`config.mk`:
```
export PLATFORM = ihp-sg13g2
export DESIGN_NAME = magma_decrypt
export DESIGN_NICKNAME = d
export VERILOG_FILES = /design/src/rtl/magma_decrypt.sv
export SDC_FILE = /design/constraint.sdc
export NUM_CORES = 1
export LEC_CHECK = 0
export BUFFER_PORTS_ARGS = -buffer_cell sg13g2_buf_2
export CAP_MARGIN = 15
export CORE_ASPECT_RATIO = 2
export CORE_MARGIN = 18
export CORE_UTILIZATION = 55
export DETAILED_ROUTE_END_ITERATION = 16
export PLACE_DENSITY_LB_ADDON = 0.15
export SYNTH_ARGS = -nofsm -noshare
export SYNTH_HDL_FRONTEND = slang
export SYNTH_SLANG_ARGS = --single-unit
```
`constraint.sdc`:
```
create_clock -name clk -period 4.14 [get_ports clk]
set_input_delay 0.828 -clock clk [delete_from_list [all_inputs] [get_ports clk]]
set_output_delay 0.828 -clock clk [all_outputs]
set_load 0.1 [all_outputs]
```
`src/rtl/magma_decrypt.sv`:
```
// Magma (GOST R 34.12-2015) single-block decryptor, start/busy/done handshake.
// 3-phase rounds (latency 97); build option MAGMA_DEC_FAST_ROUND_EN gives one round per cycle (latency 33).
module magma_decrypt #(
   parameter int KEY_LATCH = 1
) (
   input  logic         clk,
   input  logic         reset_,
   input  logic         start,
   input  logic [63:0]  data_in,
   input  logic [255:0] key,
   output logic [63:0]  data_out,
   output logic         done,
   output logic         busy
);

   typedef enum logic [1:0] {ST_IDLE, ST_ROUND, ST_FINAL} state_t;

   // Packed so that PI[j] is table pi_j; entry v sits at nibble (15 - v).
   localparam logic [7:0][63:0] PI = {
      64'h17ed05834fa69cb2, 64'h8e25691cf4b0da37,
      64'h5df692cab78143e0, 64'h7f5a816d093eb42c,
      64'hc821d4f670a53e9b, 64'hb3582fade174c960,
      64'h68239a5c1e47bd0f, 64'hc462a5b9e8d703f1
   };

   function automatic logic [31:0] sbox(input logic [31:0] x);
      logic [31:0] y;
      y = '0;
      for (int j = 0; j < 8; j++) begin
         y[4*j +: 4] = PI[j][4*(15 - int'(x[4*j +: 4])) +: 4];
      end
      return y;
   endfunction

   function automatic logic [31:0] rotl11(input logic [31:0] x);
      return {x[20:0], x[31:21]};
   endfunction

   state_t        state_q, state_d;
   logic [31:0]   l_q, l_d, r_q, r_d;
   logic [4:0]    round_q, round_d;
   logic [63:0]   data_out_q, data_out_d;
   logic          done_q, done_d;
   logic [255:0]  key_q, key_d;
`ifndef MAGMA_DEC_FAST_ROUND_EN
   logic [31:0]   t_q, t_d;
   logic [1:0]    phase_q, phase_d;
`endif

   logic [255:0]  key_sel;
   logic [2:0]    kidx;
   logic [31:0]   rk;

   // Rounds 0..7 walk K1..K8, every later round walks K8..K1.
   assign key_sel = (KEY_LATCH != 0) ? key_q : key;
   assign kidx    = (round_q[4:3] == 2'b00) ? round_q[2:0] : ~round_q[2:0];
   assign rk      = key_sel[32*(7 - int'(kidx)) +: 32];

   always_comb begin
      state_d    = state_q;
      l_d        = l_q;
      r_d        = r_q;
      round_d    = round_q;
      data_out_d = data_out_q;
      done_d     = 1'b0;
      key_d      = key_q;
`ifndef MAGMA_DEC_FAST_ROUND_EN
      t_d        = t_q;
      phase_d    = phase_q;
`endif
      case (state_q)
         ST_IDLE: begin
            if (start) begin
               l_d     = data_in[63:32];
               r_d     = data_in[31:0];
               round_d = 5'd0;
`ifndef MAGMA_DEC_FAST_ROUND_EN
               phase_d = 2'd0;
`endif
               if (KEY_LATCH != 0) key_d = key;
               state_d = ST_ROUND;
            end
         end
         ST_ROUND: begin
`ifdef MAGMA_DEC_FAST_ROUND_EN
            r_d     = l_q ^ rotl11(sbox(r_q + rk));
            l_d     = r_q;
            round_d = round_q + 5'd1;
            if (round_q == 5'd31) state_d = ST_FINAL;
`else
            case (phase_q)
               2'd0: begin
                  t_d     = r_q + rk;
                  phase_d = 2'd1;
               end
               2'd1: begin
                  t_d     = sbox(t_q);
                  phase_d = 2'd2;
               end
               default: begin
                  r_d     = l_q ^ rotl11(t_q);
                  l_d     = r_q;
                  round_d = round_q + 5'd1;
                  phase_d = 2'd0;
                  if (round_q == 5'd31) state_d = ST_FINAL;
               end
            endcase
`endif
         end
         ST_FINAL: begin
            // Every round swapped halves, so the output swap undoes the last one.
            data_out_d = {r_q, l_q};
            done_d     = 1'b1;
            state_d    = ST_IDLE;
         end
         default: state_d = ST_IDLE;
      endcase
   end

   always_ff @(posedge clk or negedge reset_) begin
      if (!reset_) begin
         state_q    <= ST_IDLE;
         l_q        <= '0;
         r_q        <= '0;
         round_q    <= '0;
         data_out_q <= '0;
         done_q     <= 1'b0;
         key_q      <= '0;
`ifndef MAGMA_DEC_FAST_ROUND_EN
         t_q        <= '0;
         phase_q    <= '0;
`endif
      end else begin
         state_q    <= state_d;
         l_q        <= l_d;
         r_q        <= r_d;
         round_q    <= round_d;
         data_out_q <= data_out_d;
         done_q     <= done_d;
         key_q      <= key_d;
`ifndef MAGMA_DEC_FAST_ROUND_EN
         t_q        <= t_d;
         phase_q    <= phase_d;
`endif
      end
   end

   assign data_out = data_out_q;
   assign done     = done_q;
   assign busy     = (state_q != ST_IDLE);

endmodule

```
; Word-level counts from Yosys, hierarchy flattened
; Index checks and enable logic that the tools add are counted.
[op_classes]
addsub = 11
n_eq_ne = 7
shifts = 9
muxes = 19
bitwise = 2
reduce_logical = 12
[op_table]
columns = cell, count
row1 = indexed part select 64 x 7 -> 4 bit (first input constant), 8
row2 = indexed part select 256 x 9 -> 32 bit, 1
row3 = one-hot mux 32 bit (2 select lines), 3
row4 = 2-to-1 mux 32 bit, 4
row5 = subtractor 4 x 4 -> 5 bit (first input constant), 8
row6 = adder 32 bit, 1
row7 = bitwise XOR 32 bit, 1
row8 = one-hot mux 2 bit (2 select lines), 3
row9 = 2-to-1 mux 5 bit, 2
row10 = one-hot mux 5 bit (2 select lines), 1
row11 = 2-to-1 mux 2 bit, 4
row12 = logical NOT 2 bit, 3
row13 = inequality test 2 bit (second input constant), 3
row14 = AND reduction 2 bit, 3
row15 = AND reduction 3 bit, 2
row16 = nonzero test 2 bit, 3
row17 = adder 5 x 1 -> 5 bit (second input constant), 1
row18 = == test 5 bit (second input constant), 1
row19 = == test 2 x 1 -> 1 bit (second input constant), 2
row20 = subtractor 3 x 3 -> 4 bit (first input constant), 1
row21 = 2-to-1 mux 3 bit, 1
row22 = NOT 3 bit, 1
row23 = == test 2 bit (second input constant), 1
row24 = OR reduction 2 bit, 1
row25 = 2-to-1 mux 1 bit, 1
[totals]
ff_bits = 426
input_bits = 323
output_inout_bits = 66
elab_cells = 69

; Logic depth before layout (Yosys ltp)
; Gate-level depths: netlist of run 1.
[logic_depth]
ltp_word = 6
depth_mapped = 27
ltp_nobuf = 18

; Least setup slack after synthesis of run 1
; OpenSTA, ideal clock, no wires.
[synth_path]
kind = register -> register
from = register round_q[4]
to = register t_q[30]
setup_ns = 0.128
arrival_time_ns = 3.052
setup_slack_ns = 0.960
path_stages_with_launch = 25
path_buffers = 7
synth_period_minus_slack_ns = 3.180
path_cell_list = dfrbpq_1 -> buf_8 -> nor2_2 -> buf_8 -> xnor2_1 -> buf_8 -> buf_2 -> buf_2 -> mux4_1 -> mux2_1 -> nand2_1 -> inv_1 -> a221oi_1 -> nand3b_1 -> o21ai_1 -> a21o_2 -> buf_8 -> a221oi_1 -> or4_1 -> buf_4 -> a221oi_1 -> o21ai_1 -> a21o_1 -> xnor2_1 -> o21ai_1
[synth_via]
elab_chain_cells = 6
[synth_rtl]
columns = item, line_no
row1 = "start, declared", 41  ; logic [4:0] round_q, round_d;
row2 = "start signal, assigned", 137  ; round_q <= round_d;
row3 = logical NOT 2 bit, 56  ; assign kidx = (round_q[4:3] == 2'b00) ? round_q[2:0] : ~round_q[2:0];
row4 = 2-to-1 mux 3 bit, 56
row5 = subtractor 3 x 3 -> 4 bit, 57  ; assign rk = key_sel[32*(7 - int'(kidx)) +: 32];
row6 = indexed part select 256 x 9 -> 32 bit, 57
row7 = adder 32 bit, 93  ; t_d = r_q + rk;
row8 = one-hot mux 32 bit (2 select lines), 91  ; case (phase_q)
row9 = "end signal, assigned", 142  ; t_q <= t_d;
row10 = "end, declared", 46  ; logic [31:0] t_q, t_d;
; No other way between the ends.
; A chain may end at the register's enable or synchronous reset.

; Worst setup path in the final report of run 1
; Ends and elaborated chain as after synthesis.

==> results of run 1 <==
what timing repair did:
item,CTS,global route
setup endpoints to repair,0,2
setup buffers,0,1
hold buffers,0,0
Yosys cell counts:
cell type	count
nand3b_1	7
nand2_1	186
and3_1	4
o21ai_1	208
nor3_1	25
or2_1	11
inv_1	35
buf_4	11
xnor2_1	78
a21oi_1	98
nor4_2	1
nor4_1	7
or4_1	4
nand2b_1	25
nor2_1	78
nor2b_1	23
nor2_2	2
and4_1	1
and3_2	1
buf_1	177
a21o_2	1
inv_2	1
xor2_1	20
a22oi_1	15
dfrbpq_1	426
mux2_1	355
a221oi_1	18
mux4_1	74
or3_1	4
and2_1	28
buf_2	14
a21o_1	14
inv_4	1
a21oi_2	1
nand3_1	31
buf_8	11
nand4_1	7
final timing paths:
check	end	slack, ns	startpoint
worst min register to register	data_out[43]	0.28	data_out[43]
max in group asynchronous	l_q[13]	2.16	reset_
worst min-delay path	data_out[43]	0.28	data_out[43]
worst max-delay path	t_q[30]	0.27	round_q[4]
min in group asynchronous	key_q[50]	0.86	reset_
worst max register to register	t_q[30]	0.27	round_q[4]
metal layers:
metal | share of wire, % | global-route usage, % | wire [um]
Metal2 | 52 | 30.6 | 47700
Metal5 | 0.094 | 0 | 86
Metal4 | 4.7 | 1.02 | 4250
Metal3 | 43 | 18.4 | 39000
where the power goes:
group          internal (mW)  switching (mW)
Sequential              8.04            1.01
Combinational           4.55            4.56
Clock                   2.32            1.21
Total                   14.9            6.78
logic make-up after synthesis:
group / after synthesis
AND/OR/NAND/NOR: 445
multiplexers: 429
flip-flops: 426
AO/OA/AOI/OAI: 355
buffers and inverters: 250
XOR/XNOR: 98
cell type report:
class	instances	area, sq um
multi-input combinational	1327	17800
clock buffer	66	2990
sequential	426	20900
timing repair buffer	644	5400
inverter	37	209
fill	3464	26100
worst max-delay path: stages (launching register included):
cell and delay (ns):
dfrbpq_1 0.22, nor2_2 0.17, buf_1 0.17, buf_1 0.26, mux4_1 0.30, mux4_1 0.24
a221oi_1 0.23, o21ai_1 0.15, a221oi_1 0.17, o21ai_1 0.10, nand4_1 0.12, a221oi_1 0.12
o21ai_1 0.23, a21o_2 0.20, a221oi_1 0.10, or4_1 0.30, a221oi_1 0.18, o21ai_1 0.11
a21o_1 0.15, xnor2_1 0.10, o21ai_1 0.09
flip-flops by register name, summed over array words and instances (netlist names):
name      count
l_q          32
phase_q       2
done          1
round_q       5
t_q          32
state_q       2
r_q          32
key_q       256
data_out     64
metrics by stage:
step	cell area [sq um]	hold slack [ns]	utilization (%)	setup WS [ns]	cells
global route	47200	0.296	64.5	0.0176	2500
global placement	44200	0.273	60.4	0.375	2433
CTS	47200	0.282	64.4	0.249	2499
finish	47200	0.281	64.5	0.275	2500
floorplan	40700	0.262	-	0.960	2003
detailed placement	44200	0.275	60.4	0.268	2433
==> results.json, run 1 <==
{
  "critPathArrivalTime_ns": 4.01,
  "largest_family_of_logic_cells_by_synthesized_area": "multiplexers",
  "grt_usage_pct": 12.2,
  "diode_count": 0,
  "grt-ovfl-total": 0,
  "drv_fanout": 0,
  "power.ir.vdd_worst_v": 0.00708,
  "slew_headroom_pct": 66.0,
  "postSynthCellCount": 2003,
  "ys_top_cells_by_area": "dfrbpq_1, mux2_1, mux4_1",
  "power_density_mw_per_mm2": 459,
  "num-nets-final": 2822,
  "finalClockSkew_ns": 0.0126,
  "synth_area_sq_mm": 0.0407,
  "first_pass_iters": 5,
  "netlist-cell-type-count": 37,
  "cts.root.buffer_cell": "buf_16",
  "final-setup-viol-count": 0,
  "vias_per_cell": 6.65,
  "final_min_period_over_clock_period_pct": 93.4,
  "crit_required_ns": 4.29,
  "synth-seq-cells": 426,
  "timing_worst_setup_path_type": "reg2reg",
  "drive_gt1_share_pct": 18.8,
  "yosysWarnings": 1,
  "hpwl_mm": 74.5,
  "post_synth_and_or_nand_nor_area_fraction_pct": 9.06,
  "antenna_violations_before_repair": 0,
  "grt_pass1_wl_mm": 133,
  "yosysTopAreaCell": "dfrbpq_1",
  "most-common-layout-cells": "dfrbpq_1, buf_2, mux2_1",
  "reg2reg_depth": 20,
  "finalWirelength_mm": 91.1,
  "tightest_slew_ns": 0.853,
  "chipHeight_um": 421,
  "gp_routability_congestion": 0.603,
  "h-tree-depth": 3,
  "cap_viol_max_count": 0,
  "synth_fp_nets": 2326,
  "pin_count": 389,
  "cts.reportedPaths.clkPinSlew_ns": 0.03,
  "start_util_pct": 55.5,
  "worstSkewPairLatency_ns": 0.29,
  "placeableCoreArea_sq_mm": 0.0733,
  "antenna_left": 0,
  "vias_in_the_first_global_route": 16800,
  "mostFrequentLayoutCell": "dfrbpq_1",
  "hold_violations": 0,
  "timing.final.max_slew_violations": 0,
  "detailroute.via_count": 16600,
  "run_status": "complete, no violations",
  "inserted_clock_buffers": 63,
  "timing.setup.tns_ns": 0,
  "synth_compound_area_share_pct": 8.37,
  "worst_setup_path_end_kind": "flip-flop",
  "path_max_fanout": 8,
  "min_path_type": "reg2reg",
  "chipWidth_um": 228,
  "count_of_input_and_output_buffers": 388,
  "drc": 0,
  "grt_setup_unrepaired": "no",
  "yosys-mux-area-fraction_pct": 22.8,
  "cts_resized": 0,
  "fmax_mhz": 259,
  "synth_seq_area_share_pct": 51.3,
  "drt_first_iter_violations": 987,
  "num_tap_cells": 0,
  "synth_largest_type_area_fraction_pct": 51.3,
  "cts_num_sinks": 426,
  "whs_path_depth": 2,
  "p_leak_nw": 1980,
  "yosys.area_share.xor_xnor_pct": 3.50,
  "clock_tree.buffer_depth": 3,
  "die_area_sq_mm": 0.0960,
  "pin_count_of_the_biggest_net_entering_global_routing": 9,
  "wire_per_inst_um": 36.4,
  "total_power_mw": 21.7,
  "synth_area_per_cell_sq_um": 20.3,
  "critical_path_startpoint_category": "flip-flop",
  "rows": 101,
  "area_delta_synth_final_pct": 16.1,
  "layout_min_cycle_time_ns": 3.87,
  "tritoncts": "built"
}
Note: power is estimated with default switching activity, not from simulation.
==> run 2, diff against run 1 <==
- CAP_MARGIN: 15 -> 5
- clock period: 4.14 -> 4.75 ns (I/O delays scaled with it)
==> results.json, run 2 (synthesis gave the netlist of run 1 again) <==
{
  "start_util_pct": 55.5,
  "timing.final.max_slew_violations": 0,
  "cts.root.buffer_cell": "buf_16",
  "largest_register_ff_count": 256,
  "finalClockSkew_ns": 0.0134,
  "tritoncts": "built",
  "power_switching_share_pct": 31.0,
  "worstSkewPairLatency_ns": 0.29,
  "vias_per_cell": 6.68,
  "metal4RoutedLength_mm": 3.43,
  "grt_setup_unrepaired": "no",
  "drc": 0,
  "timing.critical_path.cells": "nor2_2 > buf_1 > xnor2_1 > buf_2 > buf_8 > mux4_1 > mux2_1 > nor2_1 > or4_1 > nand3_1 > o21ai_1 > a221oi_1 > o21ai_1 > a21o_2 > a221oi_1 > or4_1 > a221oi_1 > o21ai_1 > a21o_1 > xnor2_1 > o21ai_1",
  "critPathMaxStageDelay_ns": 0.44,
  "wire_per_inst_um": 36.5,
  "multi_input_comb_area_sq_mm": 0.0178,
  "grt_usage_pct": 12.2,
  "post-cts-setup-buffer-count": 0,
  "chipWidth_um": 228,
  "share_seq_of_total_power_pct": 42.1,
  "cap_viol_max_count": 0,
  "timing_worst_setup_path_type": "reg2reg",
  "pin_count_of_the_biggest_net_entering_global_routing": 9,
  "critical_path_startpoint_category": "flip-flop",
  "power.switching_mw": 5.83,
  "routed-wl-metal3_mm": 39.5,
  "clock_tree.buffer_depth": 3,
  "pin_count": 389,
  "run_status": "complete, no violations",
  "p_leak_nw": 1990,
  "inserted_clock_buffers": 63,
  "vias_in_the_first_global_route": 17100,
  "regMostFlops": "key_q",
  "ff_latch_area_sq_mm": 0.0209,
  "timing.setup.tns_ns": 0,
  "chipHeight_um": 421,
  "hold_violations": 0,
  "grt-ovfl-total": 0,
  "drt_first_iter_violations": 1061,
  "num-fill-cells": 3438,
  "num-nets-final": 2808,
  "layout_min_cycle_time_ns": 4.08,
  "first_pass_iters": 5,
  "placeableCoreArea_sq_mm": 0.0733,
  "critPathArrivalTime_ns": 4.23,
  "antenna_violations_before_repair": 0,
  "internal_power_mw": 13.0,
  "worst_setup_path_end_kind": "flip-flop",
  "slew_headroom_pct": 73.2,
  "most-common-layout-cells": "dfrbpq_1, buf_2, mux2_1",
  "power.ir.vdd_worst_v": 0.00946,
  "finalWirelength_mm": 90.7,
  "num_tap_cells": 0,
  "mostFrequentLayoutCell": "dfrbpq_1",
  "hpwl_mm": 74.7,
  "count_of_input_and_output_buffers": 388,
  "drv_fanout": 0,
  "cts_num_sinks": 426,
  "area_delta_synth_final_pct": 15.9,
  "cp.buffers_inverters": 3,
  "reg2reg_setup_slack_ns": 0.67,
  "cts_resized": 0,
  "tightest_slew_ns": 0.672,
  "post_cts_hold_buffer_count": 0,
  "critPathMostFrequentCell": "o21ai_1",
  "crit_required_ns": 4.90,
  "power_density_mw_per_mm2": 399,
  "min_path_type": "reg2reg",
  "gp_routability_congestion": 0.615,
  "drive_gt1_share_pct": 18.8,
  "metal2_length_mm": 47.8,
  "cts.reportedPaths.clkPinSlew_ns": 0.03,
  "p_comb_share_pct": 41.6,
  "pwr-share-clk_pct": 16.3,
  "final_min_period_over_clock_period_pct": 85.9,
  "total_power_mw": 18.8,
  "grt_pass1_wl_mm": 132,
  "h-tree-depth": 3,
  "die_area_sq_mm": 0.0960,
  "fmax_mhz": 245,
  "antenna_left": 0,
  "slowest_stage": "xnor2_1",
  "final-setup-viol-count": 0,
  "diode_count": 0,
  "path_max_fanout": 8,
  "rows": 101,
  "detailroute.via_count": 16600,
  "crit_family": "compound AO/OA/AOI/OAI gates"
}
run 2: power groups by stage:
stage	registers, mW	logic [mW]	clock network, mW
final	7.92	7.83	3.07
after global placement	7.92	7.60	0
after global routing	8.06	8.56	3.21
after detailed placement	7.96	7.79	0
after CTS	7.93	7.83	3.08
after floorplan	7.37	6.66	0
run 2: path summary, 6_finish.rpt:
kind / startpoint / cells after the start / end
min in group asynchronous: reset_ / 1 / key_q[13]
max in group asynchronous: reset_ / 6 / key_q[254]
min reg2reg: data_out[33] / 2 / data_out[33]
min: data_out[33] / 2 / data_out[33]
max reg2reg: round_q[4] / 21 / t_q[30]
max: round_q[4] / 21 / t_q[30]
run 2: through the flow:
stage / hold WS, ns / util [%] / setup slack (ns) / std cells / area [sq um]
after CTS: 0.284 / 64.3 / 0.668 / 2486 / 47100
after global placement: 0.272 / 60.2 / 0.819 / 2420 / 44200
final: 0.282 / 64.3 / 0.669 / 2486 / 47100
after floorplan: 0.262 / - / 1.57 / 2003 / 40700
after global routing: 0.298 / 64.3 / 0.424 / 2486 / 47100
after detailed placement: 0.276 / 60.2 / 0.688 / 2420 / 44200
run 2: layer usage:
layer	part of all wire [%]	vias to the layer above	GRT usage, %
Metal1	-	8426	-
Metal2	53	7763	30.4
Metal3	44	418	18.7
Metal4	3.8	2	0.609
Metal5	0.035	-	0
run 2: layout make-up:
type | instances | share of cell area (%)
multi-input combinational | 1327 | 37.7
sequential | 426 | 44.3
inverter | 37 | 0.443
clock buffer | 66 | 6.35
timing repair buffer | 630 | 11.2
run 2: worst reg2reg max path, stage by stage (launching register included):
cell,delay (ns)
dfrbpq_1,0.22
nor2_2,0.11
buf_1,0.20
xnor2_1,0.44
buf_2,0.31
buf_8,0.16
mux4_1,0.25
mux2_1,0.21
nor2_1,0.10
or4_1,0.14
nand3_1,0.09
o21ai_1,0.14
a221oi_1,0.11
o21ai_1,0.25
a21o_2,0.21
a221oi_1,0.09
or4_1,0.30
a221oi_1,0.18
o21ai_1,0.11
a21o_1,0.16
xnor2_1,0.10
o21ai_1,0.07
==> run 3, diff against run 2 <==
- CORE_MARGIN: 18 -> unset
- CTS_BUF_LIST: unset -> sg13g2_buf_2 sg13g2_buf_4 sg13g2_buf_8
==> results.json, run 3 (synthesis gave the netlist of run 1 again) <==
{
  "first_pass_iters": 5,
  "num-nets-final": 2808,
  "drive_gt1_share_pct": 18.7,
  "fmax_mhz": 243,
  "vias_in_the_first_global_route": 17000,
  "chipHeight_um": 420,
  "pin_count": 389,
  "slowest_stage": "a221oi_1",
  "gp_routability_congestion": 0.605,
  "final_cell_area_sq_mm": 0.0457,
  "placed_cells": 2420,
  "timing.critical_path.cells": "buf_1 > buf_1 > mux2_1 > nand3_1 > nand3_1 > a221oi_1 > nor4_1 > nor4_2 > a22oi_1 > nand4_1 > a221oi_1 > o21ai_1 > a21o_2 > a221oi_1 > or4_1 > a221oi_1 > o21ai_1 > a21o_1 > xnor2_1 > o21ai_1",
  "finalNonFillerCells": 2486,
  "start_util_pct": 55.5,
  "post_cts_hold_buffer_count": 0,
  "p_leak_nw": 2020,
  "crit_family": "compound AO/OA/AOI/OAI gates",
  "finalWirelength_mm": 90.4,
  "rows": 101,
  "num-fill-cells": 3611,
  "timing_worst_setup_path_type": "reg2reg",
  "diode_count": 0,
  "cp.buffers_inverters": 2,
  "hold-worst-slack_ns": 0.283,
  "finalClockSkew_ns": 0.0181,
  "worst_setup_path_end_kind": "flip-flop",
  "crit_required_ns": 4.94,
  "wire_per_inst_um": 36.4,
  "final-setup-viol-count": 0,
  "chipWidth_um": 227,
  "critPathMostFrequentCell": "a221oi_1",
  "inserted_clock_buffers": 63,
  "area_delta_synth_final_pct": 12.3,
  "grt_usage_pct": 12.2,
  "antenna_violations_before_repair": 0,
  "grt_pass1_wl_mm": 132,
  "hold_path_startpoint": "data_out[56]",
  "holdPathEnd": "data_out[56]",
  "cts_resized": 0,
  "drv_fanout": 0,
  "count_of_input_and_output_buffers": 388,
  "hpwl_mm": 75.1,
  "worstSkewPairLatency_ns": 0.33,
  "cap_viol_max_count": 0,
  "reg2reg_setup_slack_ns": 0.63,
  "detailroute.via_count": 16600,
  "die_area_sq_mm": 0.0954,
  "r2r_start": "round_q[2]",
  "total_power_mw": 17.6,
  "cts.reportedPaths.clkPinSlew_ns": 0.04,
  "critPathArrivalTime_ns": 4.31,
  "layout_setup_ws_ns": 0.628,
  "vias_per_cell": 6.66,
  "placeableCoreArea_sq_mm": 0.0733,
  "h-tree-depth": 3,
  "rr_endpoint": "t_q[30]",
  "num_tap_cells": 0,
  "reg2reg_depth": 20,
  "drt_first_iter_violations": 1037,
  "run_status": "complete, no violations",
  "antenna_left": 0,
  "clock_tree.buffer_depth": 3,
  "tightest_slew_ns": 0.563,
  "final_min_period_over_clock_period_pct": 86.8,
  "grt_setup_unrepaired": "no",
  "power_density_mw_per_mm2": 386,
  "drc": 0,
  "min_path_type": "reg2reg",
  "critPathMaxStageDelay_ns": 0.35,
  "layout_min_cycle_time_ns": 4.12,
  "mostFrequentLayoutCell": "dfrbpq_1",
  "post-cts-setup-buffer-count": 0,
  "pin_count_of_the_biggest_net_entering_global_routing": 9,
  "finished_core_util_pct": 62.3,
  "slew_headroom_pct": 77.5,
  "timing.setup.tns_ns": 0,
  "critical_path_startpoint_category": "flip-flop",
  "tritoncts": "built",
  "cts.root.buffer_cell": "buf_8",
  "power.ir.vdd_worst_v": 0.0104,
  "most-common-layout-cells": "dfrbpq_1, buf_2, mux2_1",
  "largest_register_ff_count": 256,
  "dpl_worst_slack_ns": 0.699,
  "cts_num_sinks": 426,
  "post_dp_area_sq_mm": 0.0441,
  "path_max_fanout": 8,
  "regMostFlops": "key_q",
  "timing.final.max_slew_violations": 0,
  "hold_violations": 0,
  "grt-ovfl-total": 0,
  "whs_path_depth": 2
}
==> run 3: cell count changes in the layout (fill, tap and decap cells not counted), sizes merged <==
cell | before | now
inv | 37 | 38
buf | 696 | 695
==> run 3: worst max-delay path by stage <==
stage | startpoint | to | slack [ns] | cells after the start
after floorplan | round_q[4] | t_q[30] | 1.57 | 24
after CTS | round_q[2] | t_q[30] | 0.69 | 20
after global placement | round_q[4] | t_q[30] | 0.86 | 21
final | round_q[2] | t_q[30] | 0.63 | 20
after detailed placement | round_q[2] | t_q[30] | 0.70 | 20
after global routing | round_q[2] | t_q[30] | 0.29 | 20
==> run 3: where the power goes <==
part           total (mW)  switching (mW)  internal (mW)
sequential           7.93           0.936           6.99
combinational        7.80            3.86           3.94
clock                1.90           0.883           1.01
total                17.6            5.68           11.9
==> run 3: area by class of cell <==
cell class | count | area, sq um | area share [%]
sequential | 426 | 20900 | 45.7
multi-input combinational | 1327 | 17800 | 38.9
timing repair buffer | 630 | 5280 | 11.6
clock buffer | 65 | 1530 | 3.36
inverter | 37 | 209 | 0.457
clock inverter | 1 | 18.1 | 0.0397
==> run 3: routing by layer <==
layer	share of wire [%]	routed length, um	vias up	global-route usage (%)
Metal5	0.0011	1	-	0
Metal4	3.7	3390	2	0.273
Metal3	44	39500	414	18.9
Metal2	53	47600	7718	30.8
Metal1	-	-	8428	-
==> run 3: tightest hold or removal path, delay by kind of cell, from the launching register on <==
family	cells	cell delay (ns)
DFF	1	0.18
and+or+nand+nor	1	0.04
AOI/OAI and AO/OA	1	0.04
